===== config.mk =====
export PLATFORM = asap7
export DESIGN_NAME = alu_writeback_stage
export DESIGN_NICKNAME = d
export VERILOG_FILES = /design/src/rtl/arm_pkg.sv /design/src/rtl/alu_writeback_stage_cond_check.sv /design/src/rtl/alu_writeback_stage.sv
export SDC_FILE = /design/constraint.sdc
export NUM_CORES = 1
export LEC_CHECK = 0
export BUFFER_PORTS_ARGS = -buffer_cell BUFx3_ASAP7_75t_R
export CAP_MARGIN = 15
export CORE_MARGIN = 1
export CORE_UTILIZATION = 50
export CORNER = TC
export DETAILED_ROUTE_END_ITERATION = 16
export GPL_ROUTABILITY_DRIVEN = 0
export MAX_ROUTING_LAYER = M5
export PLACE_DENSITY = 0.83
export SLEW_MARGIN = 10
export SYNTH_ARGS = -nofsm -noshare
export SYNTH_HDL_FRONTEND = slang
export SYNTH_SLANG_ARGS = --single-unit

===== constraint.sdc =====
# times in ps, capacitances in fF
create_clock -name clk -period 720 [get_ports clk]
set_input_delay 72 -clock clk [delete_from_list [all_inputs] [get_ports clk]]
set_output_delay 72 -clock clk [all_outputs]
set_load 0.5 [all_outputs]

===== src/rtl/arm_pkg.sv =====
// Shared ARM execute/writeback definitions.
// Holds the ALU opcode constants, the condition-code enumeration, the NZCV
// bit positions inside the CPSR flag nibble, and the writeback FIFO entry type.
// No ports; imported by the writeback stage and the condition evaluator.
package arm_pkg;

    // Width of a register-file address (r0-r15).
    localparam int unsigned ARM_REG_ADDR_W = 4;

    // ALU data-processing opcodes.
    localparam logic [3:0] OP_AND = 4'd0;
    localparam logic [3:0] OP_EOR = 4'd1;
    localparam logic [3:0] OP_SUB = 4'd2;
    localparam logic [3:0] OP_RSB = 4'd3;
    localparam logic [3:0] OP_ADD = 4'd4;
    localparam logic [3:0] OP_ADC = 4'd5;
    localparam logic [3:0] OP_SBC = 4'd6;
    localparam logic [3:0] OP_RSC = 4'd7;
    localparam logic [3:0] OP_TST = 4'd8;
    localparam logic [3:0] OP_TEQ = 4'd9;
    localparam logic [3:0] OP_CMP = 4'd10;
    localparam logic [3:0] OP_CMN = 4'd11;
    localparam logic [3:0] OP_ORR = 4'd12;
    localparam logic [3:0] OP_MOV = 4'd13;
    localparam logic [3:0] OP_BIC = 4'd14;
    localparam logic [3:0] OP_MVN = 4'd15;

    // ARM condition field encodings.
    typedef enum logic [3:0] {
        COND_EQ = 4'd0,
        COND_NE = 4'd1,
        COND_CS = 4'd2,
        COND_CC = 4'd3,
        COND_MI = 4'd4,
        COND_PL = 4'd5,
        COND_VS = 4'd6,
        COND_VC = 4'd7,
        COND_HI = 4'd8,
        COND_LS = 4'd9,
        COND_GE = 4'd10,
        COND_LT = 4'd11,
        COND_GT = 4'd12,
        COND_LE = 4'd13,
        COND_AL = 4'd14,
        COND_NV = 4'd15
    } cond_e;

    // Bit positions of the flags inside the {N,Z,C,V} nibble.
    localparam int unsigned NZCV_N = 3;
    localparam int unsigned NZCV_Z = 2;
    localparam int unsigned NZCV_C = 1;
    localparam int unsigned NZCV_V = 0;

    // One queued register-file write.
    typedef struct packed {
        logic [ARM_REG_ADDR_W-1:0] rd;
        logic [31:0]               data;
    } wb_entry_t;

endpackage


===== src/rtl/alu_writeback_stage_cond_check.sv =====
// ARM condition evaluator: purely combinational (cond, nzcv) -> pass.
// Shared by the writeback stage and the decode-stage branch logic.
// Ports:
//   cond_i  [3:0]  ARM condition field
//   nzcv_i  [3:0]  flags {N,Z,C,V}
//   pass_o         1 when the instruction should execute
module cond_check
    import arm_pkg::*;
(
    input  logic [3:0] cond_i,
    input  logic [3:0] nzcv_i,
    output logic       pass_o
);

    logic n_s;
    logic z_s;
    logic c_s;
    logic v_s;

    assign n_s = nzcv_i[NZCV_N];
    assign z_s = nzcv_i[NZCV_Z];
    assign c_s = nzcv_i[NZCV_C];
    assign v_s = nzcv_i[NZCV_V];

    // Condition table lookup against the supplied flags.
    always_comb begin
        pass_o = 1'b0;
        case (cond_e'(cond_i))
            COND_EQ: pass_o = z_s;
            COND_NE: pass_o = ~z_s;
            COND_CS: pass_o = c_s;
            COND_CC: pass_o = ~c_s;
            COND_MI: pass_o = n_s;
            COND_PL: pass_o = ~n_s;
            COND_VS: pass_o = v_s;
            COND_VC: pass_o = ~v_s;
            COND_HI: pass_o = c_s & ~z_s;
            COND_LS: pass_o = ~c_s | z_s;
            COND_GE: pass_o = (n_s == v_s);
            COND_LT: pass_o = (n_s != v_s);
            COND_GT: pass_o = ~z_s & (n_s == v_s);
            COND_LE: pass_o = z_s | (n_s != v_s);
            COND_AL: pass_o = 1'b1;
            COND_NV: pass_o = 1'b0;
            default: pass_o = 1'b0;
        endcase
    end

endmodule


===== src/rtl/alu_writeback_stage.sv =====
// Execute-to-writeback stage sitting directly after the ALU.
// Evaluates the condition field against the committed CPSR flags, commits
// NZCV, and queues register-file writes in a small FIFO drained at the
// register file's pace. Exposes the committed carry for ADC/SBC/RSC and a
// pending-destination mask for decode hazard detection.
// Ports:
//   clk, reset (async, active-low)
//   in_valid/in_ready             ALU handshake (in_ready = FIFO not full)
//   alu_result, alu_nzcv          ALU outputs
//   result_writeback, nzcv_writeback, rd_addr, cond   instruction attributes
//   flush                         drop all queued writes and the current input
//   cpsr_nzcv, carry_in           committed flags / carry to the ALU
//   cond_pass                     condition result for the current input
//   rf_we, rf_waddr, rf_wdata, rf_ready   register-file write port
//   busy_mask                     destinations of all queued writes
//   squash_count                  saturating count of condition-failed instructions
// REG_ADDR_W must equal arm_pkg::ARM_REG_ADDR_W (entry type width).
module alu_writeback_stage
    import arm_pkg::*;
#(
    parameter int unsigned DEPTH      = 2,
    parameter int unsigned REG_ADDR_W = 4
) (
    input  logic                  clk,
    input  logic                  reset,
    input  logic                  in_valid,
    output logic                  in_ready,
    input  logic [31:0]           alu_result,
    input  logic [3:0]            alu_nzcv,
    input  logic                  result_writeback,
    input  logic                  nzcv_writeback,
    input  logic [REG_ADDR_W-1:0] rd_addr,
    input  logic [3:0]            cond,
    input  logic                  flush,
    output logic [3:0]            cpsr_nzcv,
    output logic                  carry_in,
    output logic                  cond_pass,
    output logic                  rf_we,
    output logic [REG_ADDR_W-1:0] rf_waddr,
    output logic [31:0]           rf_wdata,
    input  logic                  rf_ready,
    output logic [15:0]           busy_mask,
    output logic [15:0]           squash_count
);

    localparam int unsigned PTR_W = $clog2(DEPTH);

    // Pointers carry one extra wrap bit so full and empty differ.
    logic [PTR_W:0]   wr_ptr_q, wr_ptr_d;
    logic [PTR_W:0]   rd_ptr_q, rd_ptr_d;
    logic [PTR_W:0]   count_d;
    wb_entry_t        mem_q [DEPTH];
    wb_entry_t        mem_d [DEPTH];
    wb_entry_t        head_s;
    wb_entry_t        new_entry_s;
    logic [3:0]       cpsr_q, cpsr_d;
    logic [15:0]      squash_q, squash_d;
    logic [15:0]      busy_q, busy_d;
    logic [PTR_W-1:0] slot_s;

    logic full_s;
    logic empty_s;
    logic accept_s;
    logic take_s;
    logic push_s;
    logic pop_s;
    logic flag_upd_s;
    logic squash_s;
    logic pass_s;

    cond_check u_cond_check (
        .cond_i (cond),
        .nzcv_i (cpsr_q),
        .pass_o (pass_s)
    );

    assign empty_s  = (wr_ptr_q == rd_ptr_q);
    assign full_s   = (wr_ptr_q[PTR_W] != rd_ptr_q[PTR_W]) &&
                      (wr_ptr_q[PTR_W-1:0] == rd_ptr_q[PTR_W-1:0]);

    // A flush consumes the accepted input without any architectural effect.
    assign accept_s   = in_valid & ~full_s;
    assign take_s     = accept_s & ~flush;
    assign push_s     = take_s & pass_s & result_writeback;
    assign flag_upd_s = take_s & pass_s & nzcv_writeback;
    assign squash_s   = take_s & ~pass_s;
    assign pop_s      = ~empty_s & rf_ready;

    assign new_entry_s.rd   = ARM_REG_ADDR_W'(rd_addr);
    assign new_entry_s.data = alu_result;
    assign head_s           = mem_q[rd_ptr_q[PTR_W-1:0]];

    assign in_ready     = ~full_s;
    assign cond_pass    = pass_s;
    assign cpsr_nzcv    = cpsr_q;
    assign carry_in     = cpsr_q[NZCV_C];
    assign rf_we        = ~empty_s;
    assign rf_waddr     = REG_ADDR_W'(head_s.rd);
    assign rf_wdata     = head_s.data;
    assign busy_mask    = busy_q;
    assign squash_count = squash_q;

    // Next-state for pointers, storage, flags and squash counter.
    always_comb begin
        rd_ptr_d = rd_ptr_q;
        wr_ptr_d = wr_ptr_q;
        cpsr_d   = cpsr_q;
        squash_d = squash_q;
        mem_d    = mem_q;

        // Flush empties the FIFO; a concurrent pop is already at the RF port.
        if (flush) begin
            rd_ptr_d = wr_ptr_q;
        end else if (pop_s) begin
            rd_ptr_d = rd_ptr_q + (PTR_W+1)'(1);
        end else begin
            rd_ptr_d = rd_ptr_q;
        end

        if (push_s) begin
            mem_d[wr_ptr_q[PTR_W-1:0]] = new_entry_s;
            wr_ptr_d = wr_ptr_q + (PTR_W+1)'(1);
        end else begin
            wr_ptr_d = wr_ptr_q;
        end

        if (flag_upd_s) begin
            cpsr_d = alu_nzcv;
        end else begin
            cpsr_d = cpsr_q;
        end

        if (squash_s && (squash_q != 16'hFFFF)) begin
            squash_d = squash_q + 16'd1;
        end else begin
            squash_d = squash_q;
        end
    end

    assign count_d = wr_ptr_d - rd_ptr_d;

    // Pending-destination mask from the next-cycle FIFO contents.
    always_comb begin
        busy_d = 16'd0;
        slot_s = rd_ptr_d[PTR_W-1:0];
        for (int i = 0; i < DEPTH; i++) begin
            slot_s = rd_ptr_d[PTR_W-1:0] + PTR_W'(i);
            if ((PTR_W+1)'(i) < count_d) begin
                busy_d = busy_d | (16'd1 << mem_d[slot_s].rd);
            end else begin
                busy_d = busy_d;
            end
        end
    end

    // State registers.
    always_ff @(posedge clk or negedge reset) begin
        if (!reset) begin
            wr_ptr_q <= {(PTR_W+1){1'b0}};
            rd_ptr_q <= {(PTR_W+1){1'b0}};
            cpsr_q   <= 4'd0;
            squash_q <= 16'd0;
            busy_q   <= 16'd0;
            for (int i = 0; i < DEPTH; i++) begin
                mem_q[i] <= wb_entry_t'({(ARM_REG_ADDR_W+32){1'b0}});
            end
        end else begin
            wr_ptr_q <= wr_ptr_d;
            rd_ptr_q <= rd_ptr_d;
            cpsr_q   <= cpsr_d;
            squash_q <= squash_d;
            busy_q   <= busy_d;
            for (int i = 0; i < DEPTH; i++) begin
                mem_q[i] <= mem_d[i];
            end
        end
    end

endmodule


==> out/metrics.yaml, run 1 <==
critPathKind: "reg2reg"
final.setup.tns_ps: 0
fin_area_sq_um: 109
hp-start: "alu_result[21]"
clk_pin_slew_ps: 33
synth-seq-area-share: 0.468
multi_input_area_sq_um: 41.5
crit_path_max_fanout: 49
setup_violations: 0
rsz0062_at_grt: "no"
synth_area_sq_um: 90.8
ys.flop_type: "DFFASRHQNx1"
ant_nets: 0
drive_gt1_frac: 0.380
start_kind: "flop"
mostFrequentLayoutCell: "BUFx3"
finalNetCount: 902
cp-startpoint: "wr_ptr_q[0]"
insertion_delay_ps: 67
numCtsBuffers: 9
viasPerCell: 6.64
num_rows: 49
grt_pass1_wl_um: 2820
area_delta_synth_final_pct: 19.9
postCtsHoldBufs: 0
antenna_cells: 0
status: "completed"
worst_pin_slew_ps: 253
h-tree-depth: 3
ys_ff_latch: 112
postPlaceCellArea_sq_um: 107
start_util: 0.510
hold_viol: 0
cts_tree: "built"
dieArea_sq_um: 239
overflow: 0
ctsResizeCount: 0
drcViolationCount: 0
r2r-start: "wr_ptr_q[0]"
power.total_mw: 0.958
cts_buffer_depth: 2
via_count: 6338
wirelength_um: 1720
fillers: 979
fin_crit_ps: 499
ios: 127
drt_iter0_drc: 142
synth_cells: 633
vdd_drop_max_v: 0.00273
hold_class: "in2reg"
period_share: 0.692
final_cell_mix: "BUFx3 (129), DFFASRHQNx1 (112), TIEHIx1 (112)"
slew_headroom: 0.208
maxSlewViolCount: 0
root_buffer: "BUFx4"
grt_max_degree: 73
avgRoutedWirePerCell_um: 1.80
cts_setup_buffers: 0
die_w_um: 15.5
cts.sinks: 112
regArea_sq_um: 42.5
hpwl_um: 1230
powerDensity_mw_per_mm2: 8800
core_sq_um: 178
reg2reg_setup_slack_ps: 221
syn_avg_cell_area_sq_um: 0.143
yosysWarnings: 1
yosysUniqueCellTypes: 41
grt_use_total: 0.116
crit_arrival_ps: 548
fp.dieH_um: 15.5
required_ps: 770
port_buffers: 126
end_kind: "flop"
cap_violations: 0
ys_async_sr_fraction: 1.00
first_pass_iters: 4
leakage_nw: 78.1
grt_pass1_vias: 5963
fmaxAchievable_mhz: 2010
fin_skew_ps: 4.71
critical path: stages (launching register included):
cell and delay, ps:
DFFASRHQNx1 102, XOR2x2 48, OA211x2 37, AND2x2 34
NAND2x1 15, AO21x2 84, AO32x1 54, AO21x1 30
AND3x1 36, AO32x1 28
routing by layer:
layer  GRT usage  vias to the layer above  routed length [um]  share of wire
M7             -                        -                   0              0
M6             -                        0                   0              0
M5        0.0396                        0                  91          0.053
M4        0.0204                       87                 143          0.083
M3         0.168                      383                 828           0.48
M2         0.210                     3449                 656           0.38
M1             -                     2419                   -              -
through the flow:
step / hold slack, ps / setup WS (ps) / util / cells
6_report: 17.4 / 221 / 0.612 / 954
5_1_grt: 12.4 / 197 / 0.612 / 954
4_1_cts: 16.1 / 218 / 0.612 / 954
3_5_place_dp: 70.2 / 220 / 0.601 / 938
3_3_place_gp: 70.3 / 226 / 0.601 / 938
2_1_floorplan: 50.8 / 318 / - / 744
state kept, by name, summed over array words and instances, names as in the netlist:
signal / count
busy_mask: 16
wr_ptr_q: 2
cpsr_nzcv: 4
squash_count: 16
rd_ptr_q: 2
mem_q: 72
cell families after synthesis:
logic type | after synthesis | share of synthesized area
buffers and inverters | 119 | 0.0752
AOI/OAI and AO/OA | 180 | 0.215
other | 1 | 0.000482
xor gates and xnor gates | 22 | 0.0395
and+or+nand+nor | 199 | 0.202
DFF | 112 | 0.468
synth_stat cells, types with 2 or more instances:
cell | instances | area share
OA21x2 | 85 | 0.096
INVx1 | 81 | 0.039
DFFASRHQNx1 | 112 | 0.47
NAND3x1 | 3 | 0.0053
AOI21x1 | 5 | 0.0064
INVx2 | 4 | 0.0026
NOR2x1 | 8 | 0.0077
OAI21x1 | 6 | 0.0077
AND2x4 | 2 | 0.0032
AO21x1 | 44 | 0.042
NAND2x2 | 2 | 0.0032
OR5x1 | 3 | 0.0039
NOR3x1 | 3 | 0.0053
OR3x1 | 16 | 0.015
OA211x2 | 3 | 0.0039
AND3x1 | 11 | 0.011
NAND2x1 | 87 | 0.084
XNOR2x2 | 13 | 0.023
AND4x1 | 2 | 0.0022
AO32x1 | 19 | 0.024
BUFx2 | 23 | 0.018
AND2x2 | 51 | 0.049
AO222x2 | 2 | 0.0039
XNOR2x1 | 3 | 0.0058
OA222x2 | 3 | 0.0058
XOR2x2 | 5 | 0.0088
AO221x1 | 4 | 0.0064
OR4x1 | 5 | 0.0056
OR2x2 | 4 | 0.0039
AOI221x1 | 5 | 0.011
BUFx3 | 4 | 0.0039
BUFx6f | 6 | 0.0096
final timing paths:
kind | end | cells after the start
min in group asynchronous | mem_q[9] | 1
max in group asynchronous | mem_q[71] | 2
min | mem_q[21] | 2
max | busy_mask[9] | 9
max reg2reg | busy_mask[9] | 9
min reg2reg | mem_q[47] | 2
report_power, final:
| part | leakage [nW] | internal [mW] | switching, mW | total, mW |
|---|---|---|---|---|
| registers | 19.6 | 0.270 | 0.0550 | 0.325 |
| logic | 56.4 | 0.303 | 0.231 | 0.534 |
| clock network | 2.12 | 0.0392 | 0.0598 | 0.0990 |
final cells by class:
cell class              instances  area share
tie cells                     112      0.0450
clock inverters                 3     0.00429
clock buffers                  13      0.0135
multi-input cells             401       0.381
inverters                      86      0.0360
repair buffers                129       0.104
flip-flops and latches        112       0.390
well taps                      98      0.0263
(Power assumes the default switching activity.)
==> run 2, diff against run 1 <==
Settings changed: PLACE_DENSITY 0.83 to 0.86.
Clock period 720 ps to 417 ps, I/O delays scaled along.
==> run 2 against run 1 <==
Net effect:
- the run now ends with negative hold slack unresolved
- clock skew rose by 0.86 ps
- clock power rose by 82%
- sequential power rose by 70%
- first-iteration DRC count rose by 23%
- core utilization rose by 3.5 points
- global-route usage rose by 0.21 points
- via count rose by 4.9%
- register-to-register slack got worse by 210 ps
- power rose by 79%
- final cell count rose by 7.7%
- cell area rose by 5.7%
- clock-buffer cell count fell by 1
- highest routed layer unchanged
==> out/metrics.yaml, run 2 (synthesis gave the netlist of run 1 again) <==
status: "finished, violations left"
mostFrequentLayoutCell: "BUFx3"
r2r_end: "busy_mask[2]"
grt_pass1_wl_um: 2880  # +2.0%
fp.dieH_um: 15.5  # unchanged
dieArea_sq_um: 239  # unchanged
via_count: 6648  # +4.9%
antenna_cells: 0  # unchanged
required_ps: 468  # -302 ps
cts_tree: "built"
clk_pin_slew_ps: 32  # about the same
violations: "negative hold slack"
overflow: 0  # unchanged
viasPerCell: 6.47  # -2.6%
num_rows: 49  # unchanged
r2r-start: "cpsr_nzcv[3]"
grt_max_degree: 63  # -14%
period_share: 0.971  # +0.279
numCtsBuffers: 9  # unchanged
die_w_um: 15.5  # unchanged
fin_crit_ps: 405  # -93.5 ps
finalNetCount: 975  # +8.1%
grt_use_total: 0.118  # +0.00207
final.setup.tns_ps: 0  # unchanged
powerDensity_mw_per_mm2: 14900  # +70%
start_kind: "flop"
port_buffers: 126  # unchanged
grt_pass1_vias: 6083  # +2.0%
largest_reg_flops: 72  # unchanged
hold_viol: 1  # +1
cap_violations: 0  # unchanged
insertion_delay_ps: 69  # +2 ps
crit_arrival_ps: 456  # -93 ps
fmaxAchievable_mhz: 2470  # +23%
avgRoutedWirePerCell_um: 1.75  # -3.1%
maxSlewViolCount: 0  # unchanged
critPathKind: "reg2reg"
ios: 127  # unchanged
drcViolationCount: 0  # unchanged
largest-register: "mem_q"
postPlaceCellArea_sq_um: 108  # +1.3%
reg2reg_setup_slack_ps: 12  # -209 ps
start_util: 0.510  # unchanged
crit_path_max_fanout: 7  # -86%
end_kind: "flop"
fin_area_sq_um: 115  # +5.7%
ant_nets: 0  # unchanged
wirelength_um: 1800  # +4.4%
area_delta_synth_final_pct: 26.7
setup_violations: 0  # unchanged
root_buffer: "BUFx4"
fin_skew_ps: 5.56  # +0.857 ps
h-tree-depth: 3  # unchanged
cts_buffer_depth: 2  # unchanged
hpwl_um: 1250  # +1.9%
whs_ps: -0.566  # -18.0 ps
slew_headroom: 0.419  # +0.211
core_sq_um: 178  # unchanged
hold_class: "in2async"
drive_gt1_frac: 0.429  # +0.0498
vdd_drop_max_v: 0.00424  # +55%
r2r_cells: 10  # +1
leakage_nw: 85.1  # +8.9%
drt_iter0_drc: 175  # +23%
first_pass_iters: 4  # unchanged
worst_pin_slew_ps: 186  # -67.5 ps
final_cell_mix: "BUFx3 (148), DFFASRHQNx1 (112), TIEHIx1 (112)"
rsz0062_at_grt: "no"
cts.sinks: 112  # unchanged
==> run 2: metal layers <==
layer,wire (um),track usage
M2,672,0.204
M3,914,0.182
M4,132,0.0235
M5,76,0.0332
M6,0,-
M7,0,-
==> run 2: what timing repair did <==
action                                 4_1_cts  5_1_grt
hold buffers                                42        8
resized for setup                            0        5
setup buffers                                0        7
setup endpoints to repair                    0       43
endpoints found under the hold margin      113        8
==> run 2: how the worst max path moves through the flow <==
stage | from | end | slack, ps | cells past startpoint
after global routing | cpsr_nzcv[3] | busy_mask[11] | 0.4 | 10
after global placement | wr_ptr_q[1] | busy_mask[6] | 14 | 8
final | cpsr_nzcv[3] | busy_mask[2] | 12 | 10
after detailed placement | wr_ptr_q[1] | busy_mask[14] | 9 | 8
after CTS | wr_ptr_q[1] | busy_mask[14] | 6 | 8
after floorplan | cpsr_nzcv[3] | busy_mask[11] | 16 | 10
==> run 2: stage by stage <==
stage	hold slack [ps]	cells	utilization	setup WS [ps]	power [mW]
after floorplan	20.5	744	-	16.2	1.26
after global placement	64.9	953	0.609	14.4	1.51
after detailed placement	65.2	953	0.609	9.48	1.51
after CTS	0.243	1011	0.638	6.01	1.70
after global routing	-0.492	1027	0.647	0.440	1.78
final	-0.566	1027	0.647	12.0	1.72
==> run 2: area by class of cell <==
| type | count | area (sq um) |
|---|---|---|
| Multi-Input combinational cell | 402 | 41.8 |
| Clock inverter | 4 | 0.627 |
| Timing Repair Buffer | 201 | 17.0 |
| Tie cell | 112 | 4.90 |
| Tap cell | 98 | 2.86 |
| Sequential cell | 112 | 42.5 |
| Fill cell | 913 | 62.8 |
| Inverter | 86 | 3.92 |
| Clock buffer | 12 | 1.47 |
==> run 2: worst max-delay path, cell delays in order, from the launching register on <==
cell         delay, ps
DFFASRHQNx1         71
BUFx3               26
XOR2x2              25
OA21x2              26
OR5x1               46
AND2x4              28
AO21x2              38
AO32x1              39
AOI211x1            20
AND3x1              36
AO32x1              28
==> run 2: power breakdown <==
group / internal (mW) / leakage, nW / total (mW) / switching (mW)
Combinational: 0.564 / 63.1 / 0.986 / 0.421
Sequential: 0.466 / 19.6 / 0.551 / 0.0845
Clock: 0.0714 / 2.37 / 0.180 / 0.109
==> run 3, diff against run 2 <==
Settings changed: PLACE_DENSITY 0.86 to 0.77.
==> run 3 against run 2 <==
Net effect:
- the run now ends clean
- critical path depth fell by 1
- cell area is 0.60% lower
- highest routed layer unchanged
- clock-buffer cell count grew 2
- flip-flop and latch count is the same
- global-route usage grew 0.68 points
- core utilization decreased by 0.39 points
- largest cell class unchanged
- clock skew shrank 0.18 ps
- first-iteration DRC count is 13% lower
- via count is 0.98% higher
- largest power group unchanged
- sequential share of layout area grew 0.22 points
- non-clock buffer count is 11 lower
==> out/metrics.yaml, run 3 (synthesis gave the netlist of run 1 again) <==
status: "completed"
fin_util: 0.643  # -0.00385
insertion_delay_ps: 68  # about the same
drive_gt1_frac: 0.426  # -0.00357
power.total_mw: 1.70  # -0.93%
final_cell_mix: "BUFx3 (141), DFFASRHQNx1 (112), TIEHIx1 (112)"
crit_path_max_fanout: 68  # +61
die_w_um: 15.5  # unchanged
grt_max_degree: 75  # +19%
drt_iter0_drc: 153  # -13%
numCtsBuffers: 9  # unchanged
grt_pass1_wl_um: 3050  # +6.0%
via_count: 6713  # +0.98%
dieArea_sq_um: 239  # unchanged
m3_length_um: 944  # +3.3%
cts_buffer_depth: 2  # unchanged
num_rows: 49  # unchanged
wl_m2_um: 666  # -0.89%
leakage_nw: 85.2  # about the same
ant_nets: 0  # unchanged
fillers: 935  # +2.4%
placedCellCount: 952  # -0.10%
avgRoutedWirePerCell_um: 1.82  # +4.1%
crit_arrival_ps: 463  # +7 ps
worst_pin_slew_ps: 157  # -28.7 ps
fin_area_sq_um: 114  # -0.60%
root_buffer: "BUFx4"
wirelength_um: 1850  # +3.0%
mostFrequentLayoutCell: "BUFx3"
finalNetCount: 964  # -1.1%
final_cell_count_no_fill: 1016  # -1.1%
cts_tree: "built"
start_util: 0.510  # unchanged
setup_violations: 0  # unchanged
cap_violations: 0  # unchanged
first_pass_iters: 6  # +2
start_kind: "flop"
largest_reg_flops: 72  # unchanged
viasPerCell: 6.61  # +2.1%
overflow: 0  # unchanged
maxSlewViolCount: 0  # unchanged
hold_viol: 0  # -1
clk_pin_slew_ps: 30  # -2 ps
slew_headroom: 0.509  # +0.0898
end_kind: "flop"
fp.dieH_um: 15.5  # unchanged
hpwl_um: 1340  # +6.5%
ios: 127  # unchanged
core_sq_um: 178  # unchanged
grt_use_total: 0.124  # +0.00677
critPathKind: "reg2reg"
largest-register: "mem_q"
antenna_cells: 0  # unchanged
powerDensity_mw_per_mm2: 14900  # -0.34%
h-tree-depth: 3  # unchanged
period_share: 0.986  # +0.0148
hold_class: "in2reg"
port_buffers: 126  # unchanged
rsz0062_at_grt: "yes"
postPlaceCellArea_sq_um: 108  # about the same
vdd_drop_max_v: 0.00427  # +0.81%
required_ps: 468  # about the same
whs_ps: 5.72  # +6.28 ps
fin_skew_ps: 5.39  # -0.175 ps
cts.sinks: 112  # unchanged
route.m4.wl_um: 162  # +23%
grt_pass1_vias: 6363  # +4.6%
area_delta_synth_final_pct: 26.0
fin_crit_ps: 411  # +6.18 ps
drcViolationCount: 0  # unchanged
fmaxAchievable_mhz: 2430  # -1.5%
-- run 3: cell types whose count changed in the layout (fill, tap and decap cells not counted), moves of 2 or more --
cell	before	now
AND3x1	11	8
AND3x2	1	4
BUFx2	50	45
BUFx3	148	141
BUFx4	11	9
BUFx6f	0	6
-- run 3: metal layers --
layer,part of all wire,GRT usage
M7,0,-
M2,0.36,0.215
M6,0,-
M3,0.51,0.198
M4,0.088,0.0210
M5,0.041,0.0337
-- run 3: critical path, stage by stage (launching register included) --
cell         delay, ps
DFFASRHQNx1         75
BUFx3               29
INVx2                8
OR3x1               38
AO221x1             36
AND5x2              33
AO21x1              37
BUFx6f              42
NAND2x1             34
OA21x2              26
-- run 3: through the flow --
stage,TNS (ps),setup slack [ps]
floorplan,0,16.2
global placement,0,13.1
detailed placement,0,4.81
CTS,0,1.43
global route,-9.07,-4.68
finish,0,5.78
-- run 3: path summary, 6_finish.rpt --
check / startpoint / depth (start not counted) / slack (ps) / to
min: alu_nzcv[2] / 3 / 6 / cpsr_nzcv[2]
max reg2reg: cpsr_nzcv[3] / 9 / 6 / mem_q[44]
min reg2reg: mem_q[42] / 2 / 70 / mem_q[42]
max in group asynchronous: reset / 4 / 273 / busy_mask[5]
max: cpsr_nzcv[3] / 9 / 6 / mem_q[44]
min in group asynchronous: reset / 3 / 14 / mem_q[42]
-- run 3: area by class of cell --
| cell class | instances | area, sq um | area share |
|---|---|---|---|
| Clock inverter | 2 | 0.437 | 0.00382 |
| Sequential cell | 112 | 42.5 | 0.371 |
| Clock buffer | 14 | 1.65 | 0.0144 |
| Tap cell | 98 | 2.86 | 0.0250 |
| Multi-Input combinational cell | 402 | 41.8 | 0.366 |
| Timing Repair Buffer | 190 | 16.3 | 0.143 |
| Inverter | 86 | 3.92 | 0.0343 |
| Tie cell | 112 | 4.90 | 0.0428 |
-- run 3: power by group --
group          switching, mW  internal, mW
sequential            0.0845         0.466
combinational          0.422         0.550
clock                  0.102        0.0753
total                  0.608          1.09
-- run 3: repair_timing --
item / CTS / global route
setup buffers: 0 / 4
hold endpoints to repair: 115 / 2
resized for setup: 0 / 5
endpoints found under the setup margin: 0 / 18
hold buffers: 42 / 1
